==> src/rtl/lc3_mem_arbiter.sv <==
// LC-3 memory port arbiter: shares one memory port between the CPU control FSM and a DMA requester.
// Round-robin on ties, one access in flight, fixed MEM_LAT-cycle access followed by a one-cycle ready.
module lc3_mem_arbiter #(
  parameter int MEM_LAT = 4,
  parameter int ADDR_W  = 16,
  parameter int DATA_W  = 16
) (
  input  logic              clk,
  input  logic              rst,
  input  logic              cpu_req,
  input  logic              cpu_we,
  input  logic [ADDR_W-1:0] cpu_addr,
  input  logic [DATA_W-1:0] cpu_wdata,
  output logic              cpu_r,
  output logic [DATA_W-1:0] cpu_rdata,
  input  logic              dma_req,
  input  logic              dma_we,
  input  logic [ADDR_W-1:0] dma_addr,
  input  logic [DATA_W-1:0] dma_wdata,
  output logic              dma_r,
  output logic [DATA_W-1:0] dma_rdata,
  output logic              mem_en,
  output logic              mem_we,
  output logic [ADDR_W-1:0] mem_addr,
  output logic [DATA_W-1:0] mem_wdata,
  input  logic [DATA_W-1:0] mem_rdata
);

  // state  | meaning
  // IDLE   | waiting for a request; arbitrates on every edge
  // ACCESS | mem_en held, counter runs down to 0
  // DONE   | owner's ready pulses, read data presented
  localparam int CNT_W = $clog2(MEM_LAT + 1);
  localparam logic [CNT_W-1:0] CNT_INIT = CNT_W'(MEM_LAT - 1);

  typedef enum logic [1:0] {
    S_IDLE   = 2'd0,
    S_ACCESS = 2'd1,
    S_DONE   = 2'd2
  } state_t;

  typedef enum logic {
    OWN_CPU = 1'b0,
    OWN_DMA = 1'b1
  } owner_t;

  state_t            state, state_nxt;
  logic [CNT_W-1:0]  cnt, cnt_nxt;
  owner_t            owner, owner_nxt;
  owner_t            last_grant, last_grant_nxt;
  owner_t            winner;
  logic              lat_we, lat_we_nxt;
  logic [ADDR_W-1:0] lat_addr, lat_addr_nxt;
  logic [DATA_W-1:0] lat_wdata, lat_wdata_nxt;
  logic [DATA_W-1:0] rdata_q, rdata_nxt;

  always_ff @(posedge clk or posedge rst) begin
    if (rst) begin
      state      <= S_IDLE;
      cnt        <= '0;
      owner      <= OWN_CPU;
      last_grant <= OWN_DMA;
      lat_we     <= 1'b0;
      lat_addr   <= '0;
      lat_wdata  <= '0;
      rdata_q    <= '0;
    end else begin
      state      <= state_nxt;
      cnt        <= cnt_nxt;
      owner      <= owner_nxt;
      last_grant <= last_grant_nxt;
      lat_we     <= lat_we_nxt;
      lat_addr   <= lat_addr_nxt;
      lat_wdata  <= lat_wdata_nxt;
      rdata_q    <= rdata_nxt;
    end
  end

  always_comb begin
    state_nxt      = state;
    cnt_nxt        = cnt;
    owner_nxt      = owner;
    last_grant_nxt = last_grant;
    lat_we_nxt     = lat_we;
    lat_addr_nxt   = lat_addr;
    lat_wdata_nxt  = lat_wdata;
    rdata_nxt      = rdata_q;
    // DMA wins only when alone or when the CPU had the previous grant
    winner = (dma_req && (!cpu_req || last_grant == OWN_CPU)) ? OWN_DMA : OWN_CPU;
    case (state)
      S_IDLE: begin
        if (cpu_req || dma_req) begin
          owner_nxt      = winner;
          last_grant_nxt = winner;
          lat_we_nxt     = (winner == OWN_DMA) ? dma_we    : cpu_we;
          lat_addr_nxt   = (winner == OWN_DMA) ? dma_addr  : cpu_addr;
          lat_wdata_nxt  = (winner == OWN_DMA) ? dma_wdata : cpu_wdata;
          cnt_nxt        = CNT_INIT;
          state_nxt      = S_ACCESS;
        end
      end
      S_ACCESS: begin
        if (cnt == '0) begin
          rdata_nxt = mem_rdata;
          state_nxt = S_DONE;
        end else begin
          cnt_nxt = cnt - 1'b1;
        end
      end
      S_DONE: begin
        state_nxt = S_IDLE;
      end
      default: begin
        state_nxt = S_IDLE;
      end
    endcase
  end

  assign mem_en    = (state == S_ACCESS);
  assign mem_we    = mem_en & lat_we;
  assign mem_addr  = lat_addr;
  assign mem_wdata = lat_wdata;
  assign cpu_r     = (state == S_DONE) && (owner == OWN_CPU);
  assign dma_r     = (state == S_DONE) && (owner == OWN_DMA);
  assign cpu_rdata = rdata_q;
  assign dma_rdata = rdata_q;

endmodule

==> config.mk <==
export PLATFORM = ihp-sg13g2
export DESIGN_NAME = lc3_mem_arbiter
export DESIGN_NICKNAME = d
export VERILOG_FILES = /design/src/rtl/lc3_mem_arbiter.sv
export SDC_FILE = /design/constraint.sdc
export NUM_CORES = 1
export LEC_CHECK = 0
export BUFFER_PORTS_ARGS = -buffer_cell sg13g2_buf_1
export CORE_MARGIN = 30
export CORE_UTILIZATION = 45
export DETAILED_ROUTE_END_ITERATION = 8
export PLACE_DENSITY_LB_ADDON = 0.08
export REMOVE_ABC_BUFFERS = 1
export SETUP_SLACK_MARGIN = 0.02
export SYNTH_ARGS = -nofsm -noshare
export SYNTH_HDL_FRONTEND = slang
export SYNTH_SLANG_ARGS = --single-unit
export TNS_END_PERCENT = 20
==> constraint.sdc <==
create_clock -name clk -period 2.63 [get_ports clk]
set_input_delay 0.526 -clock clk [delete_from_list [all_inputs] [get_ports clk]]
set_output_delay 0.526 -clock clk [all_outputs]
set_load 0.02 [all_outputs]
Word level (Yosys, flattened, before mapping)
Index checks and enable logic that the tools add are counted.
- flip-flop bits (word level): 56
- bits of input ports: 86
- output and inout port bits: 68
- word-level logic and storage cells: 40
- $add $sub $neg: 1
- equality and inequality tests: 5
- muxes and demuxes: 10
- bitwise logic cells: 3
- reduce and logical (&&, ||, !) cells: 13
- operators by type and width (kind ; number):
    $mux W16 ; 2
    $mux W3 ; 2
    $pmux W3 S2 ; 1
    $reduce_and A2 Y1 ; 3
    $mux W2 ; 2
    $ne A2 B2 Y1 const B ; 2
    $pmux W2 S2 ; 1
    $logic_and A1 B1 Y1 ; 3
    $logic_not A3 Y1 ; 1
    $reduce_and A3 Y1 ; 1
    $sub A3 B1 Y3 const B ; 1
    $eq A2 B1 Y1 const B ; 1
    $eq A2 B2 Y1 const B ; 1
    $logic_not A2 Y1 ; 1
    $logic_or A1 B1 Y1 ; 2
    $mux W1 ; 2
    $ne A2 B1 Y1 const B ; 1
    $not A1 Y1 ; 2
    $reduce_bool A2 Y1 ; 1
    $and A1 B1 Y1 ; 1
    $logic_not A1 Y1 ; 1

Depth between registers and ports, before layout
Gate-level depths: netlist of run 1.
- depth in word-level cells: 5
- mapped depth: 6

Worst setup path after synthesis of run 1
OpenSTA, ideal clock, no wires.
- kind: input-to-reg
- start: input cpu_req
- end: register lat_addr[0], in the netlist mem_addr[0]
- setup time: 0.122 ns
- data arrival time: 1.022 ns
- setup slack: 1.486 ns
- cell stages on the path: 6
- buffers on the path: 3
- cells stage by stage: buf_4 nand2b_1 buf_2 buf_2 nand4_1 nand3_1
- longest elaborated chain between the ends: 5
- elaborated cells on any way between the ends: 7
- classes of those cells: 2 x mux; 5 x reduce/logical
- RTL lines (what ; line ; text):
    start: declaration ; 10 ; input logic cpu_req,
    $logic_not A1 Y1 ; 89 ; winner = (dma_req && (!cpu_req || last_grant == OWN_CPU)) ? OWN_DMA : OWN_CPU;
    $logic_or A1 B1 Y1 ; 89 ;
    $logic_and A1 B1 Y1 ; 89 ;
    $mux W1 ; 89 ;
    $mux W16 ; 96 ; lat_addr_nxt = (winner == OWN_DMA) ? dma_addr : cpu_addr;
    end signal: assignment ; 73 ; lat_addr <= lat_addr_nxt;
    end: declaration ; 53 ; logic [ADDR_W-1:0] lat_addr, lat_addr_nxt;
Parallel ways exist; a longest one is shown, timed or not.
A chain may end at the register's enable or synchronous reset.

Worst setup path after layout of run 1
- start: input cpu_req
- end: register cnt[1]
- longest elaborated chain between the ends: 3
- RTL lines (what ; line ; text):
    $logic_or A1 B1 Y1 ; 92 ; if (cpu_req || dma_req) begin
    $ne A2 B2 Y1 (no line) ; - ;
    $reduce_and A3 Y1 (no line) ; - ;
    end signal: assignment ; 69 ; cnt <= cnt_nxt;
    end: declaration ; 48 ; logic [CNT_W-1:0] cnt, cnt_nxt;
No other way between the ends.

==> results.md, run 1 <==
Placed design:
- Including well taps, the total number of placed cells is 444.
- Routability-driven placement finished with a final weighted congestion of 0.583.
- The number of port buffers is 153.
- The instance area at placement is 6190 sq um.
- The post-placement worst setup slack is 0.923 ns.
- The wire-length estimate of the detail-placed layout is 12400 um.

Finish:
- Cells fill 56.0% of the core in the end.
- The commonest non-fill, non-tap cell in the layout is sg13g2_buf_1.
- The area taken by multi-input logic gates is 1920 sq um.
- The layout overhead on the synthesized area is 22.8%.
- The count of antenna diodes in the layout is 0.
- The top cell types in the final layout, fill and taps aside, are 206 x sg13g2_buf_1, 66 x sg13g2_nand4_1, 56 x sg13g2_dfrbpq_1.
- The number of non-filler instances in the completed layout is 453.
- The final net count is 541.
- The fraction of layout instances using a drive strength above 1 is 5.30%.
- The count of fill cells added during filler insertion is 632.
- The area taken by flip-flops and latches is 2740 sq um.
- With fillers left out, the area of the finished cells amounts to 6320 sq um.

Logic synthesis:
- The count of unique library cells instantiated by Yosys is 30.
- The main combinational cell family by area after synthesis is simple AND/OR/NAND/NOR gates.
- The post-synthesis mux area share is 5.89%.
- Summing the sequential cell areas from Yosys gives 53.3% of the chip area.
- Each instance of the synthesized netlist takes up on average 18.0 sq um.
- The cell area after synthesis is 5140 sq um.
- The xor/xnor share of the synthesized area is 0%.
- The simple-gate portion of the synthesized area is 23.7%.
- The gate count of the mapped netlist is 286.
- For this run, the leading register cell type out of synthesis is sg13g2_dfrbpq_1.
- The post-synthesis compound-gate area fraction is 7.62%.
- For this run, the number of Yosys warnings is 1.
- The number of storage elements in the synthesis netlist is 56.

Critical path:
- The highest fanout seen on the critical path is 7.
- The critical path is of the in -> reg type.
- The critical path goes through buf_1, buf_1, buf_1, buf_1, buf_1, or2_1, a22oi_1, o21ai_1.
- The cell with the largest stage delay on the worst path is sg13g2_buf_1.
- The worst endpoint required time is 2.74 ns.
- The element type at the critical path end is a flip-flop.
- The peak per-stage delay on the critical path is 0.16 ns.
- The worst setup path is launched from an input port.
- The cell occurring most often along the worst timing path is sg13g2_buf_1.
- The launch point of the critical path is cpu_req.
- Data arrives at the worst endpoint at 1.59 ns.
- The worst register-to-register path begins at state[0].

Power:
- The power per unit of standard cell area is 573 nW/um^2.
- Power comes to 3.62 mW.
- The cell leakage power is 340 nW.
- The maximum vdd ir drop is 5.85 mV.

GRT:
- The global route total overflow is 0.
- The initial antenna violation count came to 0.
- For this run, the total global-route usage over all layers was measured as 6.85%.
- In this run the most used layer during global routing was Metal2.
- The via count of the first global-routing pass was 2926.
- The routing usage on Metal2 is 14.6%.
- Global routing used 12.8% of the available Metal3 tracks.
- The global-route wire length before repair is 21100 um.
- For this run, global-route usage on Metal4 was measured as 0.0953%.
- The maximum number of pins on one net before global-route repair is 9.

Timing:
- The setup violation total in the final timing report is 0.
- Setup repair after global routing left no endpoint under its margin.
- Adding up every negative setup slack in the final design gives 0 ns.
- The final critical-path setup slack is 1.15 ns.
- The slew at the pin closest to its max-slew limit is 0.341 ns.
- The max-slew headroom at the worst pin is 86.4%.
- For the final database, setup skew stands at 0.00462 ns.
- The max-fanout violation count came to 0.
- Dividing the final minimum period by the clock period gives 56.3%.
- The total count of max-transition violations in the final report came to 0.
- Based on the critical path, the design can be clocked at up to 676 MHz.
- The final-layout worst hold slack is 0.319 ns.
- The worst path in the final design needs a cycle of 1.48 ns, including I/O delays and setup.
- The total count of hold-check failures in the final report came to 0.

Die:
- The flow inserted 0 tap cells.
- The placeable core area is 11300 sq um.
- The effective utilization at floorplan is 45.6%.
- The row count is 28.
- The I/O pin total is 154.
- The die boundary height is 167 um.
- In this run the horizontal extent of the chip is 167 um.
- The overall die area is 27900 sq um.

Clocking:
- The total of cells resized after clock tree synthesis is 0.
- The insertion delay to the later sink of the worst-skew pair is 0.24 ns.
- The cts-stage hold buffer count is 0.
- The cell sitting at the root of the clock tree is a sg13g2_buf_4.
- In this run the post-CTS setup repair buffer count came out at 0.
- Clock-pin slew was measured on the worst setup and hold paths at 0.05 ns.
- The maximum clock path buffer count is 2.
- Buffers inserted during clock tree synthesis total 9.
- TritonCTS built the clock tree.
- Counting every sink on the clock net gives 56.
- In this run the number of H-tree levels came out at 3.

Worst hold path:
- The min-delay analysis places its worst path in the category reg -> reg.
- The start point of the worst hold path is cnt[2].

Route:
- Dividing the detail-routed wire length by the instance count gives 31.8 um.
- The post-detailed-route via-to-cell ratio is 6.15.
- The violation count after the first detailed-route iteration is 116.
- The routed layout has 2784 vias.
- The detailed-route DRC error count is 0.
- The iteration count of the initial detailed-routing pass is 4.
- Wires add up to 14400 um.
- In this run the remaining antenna-violating nets after routing total 0.

Job:
- The max-cap check violation count is 0.

Run status:
- The flow ran to the end, and the final reports show no timing, DRC or antenna violations.
[cell usage after synthesis, types with 2 or more instances]
cell type	instances	area share, %
sg13g2_nand4_1	66	14
sg13g2_dfrbpq_1	56	53
sg13g2_o21ai_1	38	6.7
sg13g2_nand3_1	35	6.2
sg13g2_buf_1	28	4.0
sg13g2_buf_2	15	2.6
sg13g2_mux2_1	9	3.2
sg13g2_mux2_2	7	2.7
sg13g2_inv_1	4	0.42
sg13g2_buf_4	3	0.85
sg13g2_nand2_1	3	0.42
sg13g2_nand2_2	2	0.42
sg13g2_nor3_1	2	0.35
sg13g2_or2_1	2	0.35
[metal layers]
metal / vias to the layer above / part of all wire [%] / wire (um)
Metal5: - / 0 / 0
Metal4: 0 / 2.3 / 325
Metal3: 66 / 54 / 7730
Metal2: 1283 / 44 / 6360
Metal1: 1435 / - / -
[cell type report]
| type | count | area share (%) |
|---|---|---|
| Multi-Input combinational cell | 177 | 30.3 |
| Inverter | 5 | 0.517 |
| Clock buffer | 9 | 2.07 |
| Sequential cell | 56 | 43.4 |
| Timing Repair Buffer | 206 | 23.7 |
[cell families after synthesis]
kind of cell | Yosys count
compound gates | 42
buf+inv | 53
flops | 56
mux | 16
simple gates | 119
[flip-flops by register name, summed over array words and instances (netlist names)]
register,cells
cnt,3
cpu_rdata,16
last_grant,1
lat_we,1
mem_addr,16
mem_wdata,16
owner,1
state,2
[critical path, delay by kind of cell]
kind / cells / cell delay, ns
buf+inv: 5 / 0.73
simple gates: 1 / 0.14
compound gates: 2 / 0.19
[worst paths after layout]
| kind | endpoint | slack [ns] | cells after the start |
|---|---|---|---|
| worst max-delay path | cnt[1] | 1.15 | 8 |
| worst min-delay path | cnt[2] | 0.32 | 1 |
| worst max register to register | mem_wdata[2] | 1.16 | 6 |
| worst min register to register | cnt[2] | 0.32 | 1 |
| max in group asynchronous | mem_addr[10] | 1.47 | 4 |
| min in group asynchronous | mem_addr[8] | 0.61 | 2 |
[where the power goes]
group	internal (mW)	total, mW	switching [mW]
logic	0.529	1.45	0.922
clock network	0.126	0.295	0.169
registers	1.72	1.87	0.153
total	2.38	3.62	1.24
Note: power is estimated with default switching activity, not from simulation.
==> inputs of run 2 (changes only) <==
--- a/config.mk
+++ b/config.mk
@@ -7,7 +7,7 @@
 export LEC_CHECK = 0
 export BUFFER_PORTS_ARGS = -buffer_cell sg13g2_buf_1
 export CORE_MARGIN = 30
-export CORE_UTILIZATION = 45
+export CORE_UTILIZATION = 43
 export DETAILED_ROUTE_END_ITERATION = 8
 export PLACE_DENSITY_LB_ADDON = 0.08
 export REMOVE_ABC_BUFFERS = 1
==> constraint.sdc (replaced) <==
create_clock -name clk -period 1.3 [get_ports clk]
set_input_delay 0.26 -clock clk [delete_from_list [all_inputs] [get_ports clk]]
set_output_delay 0.26 -clock clk [all_outputs]
set_load 0.02 [all_outputs]
==> results.md, run 2 (synthesis gave the netlist of run 1 again) <==
Critical path:
- The number of buffers and inverters on the critical path is 2 (-3).
- The worst path arrival time is 0.87 ns (-0.72 ns).
- Walking the worst path, the cells encountered are nand2b_2, inv_4, and2_1, buf_1.
- The element type at the critical path end is a primary output.
- The largest delay contributor family on the critical path is simple AND/OR/NAND/NOR gates.
- The peak per-stage delay on the critical path is 0.21 ns (+0.05 ns).
- The kind of critical path is reg -> out.
- The depth of the critical timing path with buffers and inverters included is 4 (-4).
- The cell count of the worst reg-to-reg path is 5 (-1).
- The cell with the largest stage delay on the worst path is sg13g2_dfrbpq_1.
- The startpoint kind of the worst setup timing path is a flip-flop.
- The highest fanout seen on the critical path is 7 (unchanged).
- The worst endpoint required time was 1.04 ns (-1.70 ns).

Finish:
- The number of non-filler instances in the completed layout came to 461 (+1.8%).
- Compared with the post-synthesis result, the final layout area differs by 25.5%.
- The fraction of layout instances using a drive strength above 1 was 8.03% (+2.7 points).
- The count of antenna diodes in the layout is 0 (unchanged).
- The library cell used most frequently in the layout, excluding fill and tap cells, is sg13g2_buf_1.
- The total non-filler cell area in the finished layout is 6460 sq um (+2.2%).
- The count of fill cells added during filler insertion is 670 (+6.0%).
- Leaving out fill and tap cells, the most frequent cells in the layout are 201 x sg13g2_buf_1, 66 x sg13g2_nand4_1, 56 x sg13g2_dfrbpq_1.
- The final net count came to 549 (+1.5%).

Timing:
- In the finished design, the share of the clock period the worst path needs comes to 87.2%.
- Setup repair after global routing left no endpoint under its margin.
- The post-layout minimum cycle time is 1.13 ns.
- The clock skew after layout is 0.00455 ns (-0.0000710 ns).
- The setup violation total in the final timing report was 0 (unchanged).
- The max-slew headroom at the worst pin is 91.0% (+4.6 points).
- The final critical-path setup slack is 0.166 ns (-0.985 ns).
- The sum of negative setup slack is 0 ns (unchanged).
- The slew at the pin closest to its max-slew limit is 0.226 ns (-0.114 ns).
- The timing-limited maximum frequency is 882 MHz.
- The total count of hold-check failures in the final report is 0 (unchanged).
- The max-fanout violation count is 0 (unchanged).
- The total count of max-transition violations in the final report is 0 (unchanged).

Route:
- The post-detailed-route via-to-cell ratio is 5.91 (-3.8%).
- The remaining number of nets flagged by the antenna check after routing is 0 (unchanged).
- The iteration count of the initial detailed-routing pass is 4 (unchanged).
- The detailed-route DRC error count is 0 (unchanged).
- The final wirelength came to 15100 um (+4.8%).
- The violation count after the first detailed-route iteration is 135 (+16%).
- The routed via count is 2725 (-2.1%).
- The final routed wire length divided by cell count is 32.8 um (+3.0%).

Placed design:
- The number of port buffers is 153 (unchanged).
- The post-placement worst setup slack is 0.134 ns (-0.789 ns).
- The instance area at placement is 6330 sq um (+2.3%).
- The weighted congestion at the end of routability-driven global placement was 0.574 (-1.5%).
- The half-perimeter wire length of the detailed placement result is 13000 um (+4.5%).
- The number of instances in the placed design came to 452 (+1.8%).

Clocking:
- The total CTS buffers is 9 (unchanged).
- The clock-pin slew of the registers on the worst-case setup and hold paths was 0.05 ns (about the same).
- The number of clock sinks seen by CTS came to 56 (unchanged).
- The level count of the clock H-tree is 3 (unchanged).
- The cts-stage hold buffer count is 0 (unchanged).
- The cell sitting at the root of the clock tree is a sg13g2_buf_4.
- The buffers inserted during post-CTS setup optimization was 0 (unchanged).
- The maximum clock path buffer count came to 2 (unchanged).
- The clock tree from TritonCTS is built.
- The total of cells resized after clock tree synthesis is 0 (unchanged).
- The insertion delay to the later sink of the worst-skew pair was 0.24 ns (about the same).

Job:
- The max-cap check violation count is 0 (unchanged).

Die:
- The x dimension of the die is 169 um (+1.5%).
- The row count is 28 (unchanged).
- The die boundary height is 169 um (+1.5%).
- The overall die area is 28700 sq um (+3.0%).
- The I/O pin total is 154 (unchanged).
- The placeable core area is 11500 sq um (+2.3%).
- The number of well taps is 0 (unchanged).
- The effective utilization at floorplan is 44.6% (-1.0 points).

GRT:
- The maximum number of pins on one net before global-route repair came to 9 (unchanged).
- The routing usage on Metal3 is 11.0% (-1.9 points).
- The initial antenna violation count is 0 (unchanged).
- The total global-route track usage came to 7.10% (+0.25 points).
- The routing usage on Metal2 was 18.1% (+3.5 points).
- The Metal4 layer usage reported by global route is 0.141% (+0.046 points).
- After global routing, the most crowded layer is Metal2.
- The global-route wire length before repair came to 22000 um (+4.4%).
- The via count of the first global-routing pass is 2984 (+2.0%).
- The global route total overflow was 0 (unchanged).

Power:
- The power per unit of standard cell area is 1150 nW/um^2 (+100%).
- The maximum vdd ir drop is 11.4 mV (+94%).
- The total power came to 7.45 mW (+110%).
- The clock network fraction of design power came to 8.2% (about the same).
- The internal portion of total power is 4.91 mW (+110%).
- The switching share of power was 34.1% (-0.25 points).
- The switching power is 2.54 mW (+100%).
- The cell leakage power is 345 nW (+1.5%).
- The sequential fraction of design power was 51.2% (-0.6 points).
- The combinational cell fraction of total power is 40.6% (+0.5 points).

Worst hold path:
- The worst hold-check path type is in -> reg.
- The number of instances on the worst hold path is 3 (+2).

Run status:
- The flow ran to the end, and the final reports show no timing, DRC or antenna violations.
-- run 2: path summary, 6_finish.rpt --
path                              start           end  slack, ns
setup / recovery               state[1]        mem_we       0.17
hold / removal             cpu_wdata[9]  mem_wdata[9]       0.20
setup reg to reg               state[0]   mem_addr[1]       0.24
hold reg to reg                   owner         owner       0.31
max in group asynchronous           rst  cpu_rdata[3]       0.59
min in group asynchronous           rst   mem_addr[4]       0.41
-- run 2: worst register-to-register path: cells and delay by family (launching register included) --
family,cells,stage delay (ns)
AND/OR/NAND/NOR,3,0.44
buffers and inverters,2,0.29
flip-flops,1,0.22
-- run 2: power groups by stage --
stage               sequential, mW  clock [mW]  combinational [mW]
floorplan                     4.33           0                1.18
global placement              3.84           0                3.07
detailed placement            3.85           0                3.09
CTS                           3.82       0.629                3.09
global route                  3.89       0.687                3.34
finish                        3.82       0.609                3.02
-- run 2: metrics by stage --
stage | utilization, % | hold WS (ns)
final | 56.0 | 0.198
after global routing | 56.0 | 0.176
after CTS | 56.0 | 0.186
after detailed placement | 54.9 | 0.304
after global placement | 54.9 | 0.303
after floorplan | - | 0.283
-- run 2: area by class of cell --
type                       instances  area, sq um  area share, %
timing repair buffer             214         1630           25.3
multi-input combinational        177         1920           29.7
inverter                           5         32.7          0.506
clock buffer                       9          131           2.02
sequential                        56         2740           42.5
-- run 2: routing by layer --
metal	wire length, um	up-vias
Metal1	-	1456
Metal4	259	2
Metal2	8240	1227
Metal5	10	-
Metal3	6600	40
==> inputs of run 3 (changes only) <==
--- a/config.mk
+++ b/config.mk
@@ -6,6 +6,7 @@
 export NUM_CORES = 1
 export LEC_CHECK = 0
 export BUFFER_PORTS_ARGS = -buffer_cell sg13g2_buf_1
+export CORE_ASPECT_RATIO = 0.8
 export CORE_MARGIN = 30
 export CORE_UTILIZATION = 43
 export DETAILED_ROUTE_END_ITERATION = 8
==> results.md, run 3 (synthesis gave the netlist of run 1 again) <==
Run status:
- The flow ran to the end, and the final reports show no timing, DRC or antenna violations.

GRT:
- The maximum number of pins on one net before global-route repair is 9 (unchanged).
- The global-route wire length before repair is 21800 um (-0.65%).
- The initial antenna violation count is 0 (unchanged).
- The global route total overflow came to 0 (unchanged).
- The via count of the first global-routing pass was 3037 (+1.8%).
- The total global-route track usage came to 6.90% (-0.20 points).

Finish:
- The commonest non-fill, non-tap cell in the layout is sg13g2_buf_1.
- The count of antenna diodes in the layout is 0 (unchanged).
- The total non-filler cell area in the finished layout came to 6390 sq um (-1.0%).
- The number of non-filler instances in the completed layout is 456 (-1.1%).
- The layout overhead on the synthesized area is 24.3%.
- The final net count was 544 (-0.91%).
- The fraction of layout instances using a drive strength above 1 is 6.80% (-1.2 points).
- Leaving out fill and tap cells, the most frequent cells in the layout are 202 x sg13g2_buf_1, 66 x sg13g2_nand4_1, 56 x sg13g2_dfrbpq_1.
- The post-route core utilization is 55.5% (-0.51 points).

Critical path:
- The highest fanout seen on the critical path is 7 (unchanged).
- The start of the worst register-to-register path is state[0].
- The launch point of the critical path is state[1].
- The worst path arrival time is 0.88 ns (about the same).
- The kind of critical path is reg -> out.
- The startpoint kind of the worst setup timing path is a flip-flop.
- STA classifies the critical path endpoint as a primary output.
- The worst endpoint required time is 1.04 ns (about the same).
- The cell count of the worst reg-to-reg path was 5 (unchanged).

Die:
- The placeable core area was 11500 sq um (about the same).
- The overall die area is 28800 sq um (+0.29%).
- The effective utilization at floorplan is 44.6% (about the same).
- The die boundary height was 158 um (-6.8%).
- The I/O pin total is 154 (unchanged).
- The x dimension of the die is 182 um (+7.6%).
- The row count is 25 (-11%).
- The number of well taps is 0 (unchanged).

Clocking:
- The clock root buffer is sg13g2_buf_4.
- The cts-stage hold buffer count came to 0 (unchanged).
- TritonCTS built the clock tree.
- The insertion delay to the later sink of the worst-skew pair is 0.24 ns (about the same).
- The total of cells resized after clock tree synthesis came to 0 (unchanged).
- The number of clock sinks seen by CTS is 56 (unchanged).
- The level count of the clock H-tree is 3 (unchanged).
- The buffers inserted during post-CTS setup optimization came to 0 (unchanged).
- The total CTS buffers is 9 (unchanged).
- The maximum clock path buffer count was 2 (unchanged).
- The clock-pin slew of the registers on the worst-case setup and hold paths is 0.06 ns (about the same).

Power:
- The total power was 7.38 mW (-0.94%).
- The cell leakage power is 347 nW (+0.62%).
- The maximum vdd ir drop came to 10.8 mV (-5.4%).
- The power per unit of standard cell area is 1150 nW/um^2 (about the same).

Timing:
- The max-slew headroom at the worst pin is 90.0% (-0.95 points).
- The post-layout minimum cycle time is 1.14 ns (+0.00220 ns).
- The total count of hold-check failures in the final report is 0 (unchanged).
- Setup repair after global routing left no endpoint under its margin.
- The ratio of final minimum period to clock period is 87.4% (+0.17 points).
- The final-layout worst hold slack is 0.196 ns (-0.00178 ns).
- The timing-limited maximum frequency is 880 MHz (-0.19%).
- The max-fanout violation count is 0 (unchanged).
- The clock skew after layout came to 0.0109 ns (+0.00637 ns).
- The setup violation total in the final timing report is 0 (unchanged).
- The slew at the pin closest to its max-slew limit is 0.250 ns (+0.0239 ns).
- The total count of max-transition violations in the final report is 0 (unchanged).

Route:
- The final wirelength was 15000 um (-0.53%).
- The routed via count was 2753 (+1.0%).
- The detailed-route DRC error count is 0 (unchanged).
- The iteration count of the initial detailed-routing pass was 4 (unchanged).
- The post-detailed-route via-to-cell ratio is 6.04 (+2.1%).
- The final routed wire length divided by cell count was 33.0 um (+0.56%).
- The remaining number of nets flagged by the antenna check after routing is 0 (unchanged).
- The violation count after the first detailed-route iteration is 173 (+28%).

Job:
- The max-cap check violation count is 0 (unchanged).

Placed design:
- The number of instances in the placed design is 447 (-1.1%).
- The half-perimeter wire length of the detailed placement result was 12700 um (-2.2%).
- The instance area at placement is 6260 sq um (-1.0%).
- The weighted congestion at the end of routability-driven global placement is 0.565 (-1.6%).
- The number of port buffers is 153 (unchanged).

Worst hold path:
- The start point of the worst hold path is cpu_wdata[8].
- The tightest min-delay check is of the in -> reg type.
- The number of instances on the worst hold path is 3 (unchanged).
==> run 3: layout make-up <==
cell class | instances | area, sq um
multi-input cells | 177 | 1920
clock buffers | 9 | 131
fillers | 665 | 5130
inverters | 5 | 32.7
repair buffers | 209 | 1570
flip-flops and latches | 56 | 2740
==> run 3: worst max-delay path, stage by stage (launching register included) <==
cell and delay, ns:
sg13g2_dfrbpq_1 0.21, sg13g2_nand2b_2 0.16, sg13g2_inv_4 0.06, sg13g2_and2_1 0.09, sg13g2_buf_1 0.13
==> run 3: path summary, 6_finish.rpt <==
kind | to | slack [ns]
worst min-delay path | mem_wdata[8] | 0.20
worst max-delay path | mem_we | 0.16
min in group asynchronous | last_grant | 0.42
max in group asynchronous | mem_addr[1] | 0.57
worst min register to register | mem_wdata[3] | 0.33
worst max register to register | mem_wdata[3] | 0.23
==> run 3: report_power, final <==
part           switching, mW  internal (mW)
clock network          0.362          0.256
logic                   1.87           1.10
registers              0.310           3.48
==> run 3: stage by stage <==
step / TNS, ns / setup slack, ns
after floorplan: -36.78 / -0.788
after global routing: 0 / 0.0828
after global placement: 0 / 0.141
final: 0 / 0.164
after CTS: 0 / 0.136
after detailed placement: 0 / 0.137
==> run 3: layer usage <==
layer / up-vias / wire length, um / global-route usage, %
Metal5: - / 0 / 0
Metal3: 33 / 7290 / 11.8
Metal2: 1275 / 7620 / 16.4
Metal1: 1445 / - / -
Metal4: 0 / 124 / 0
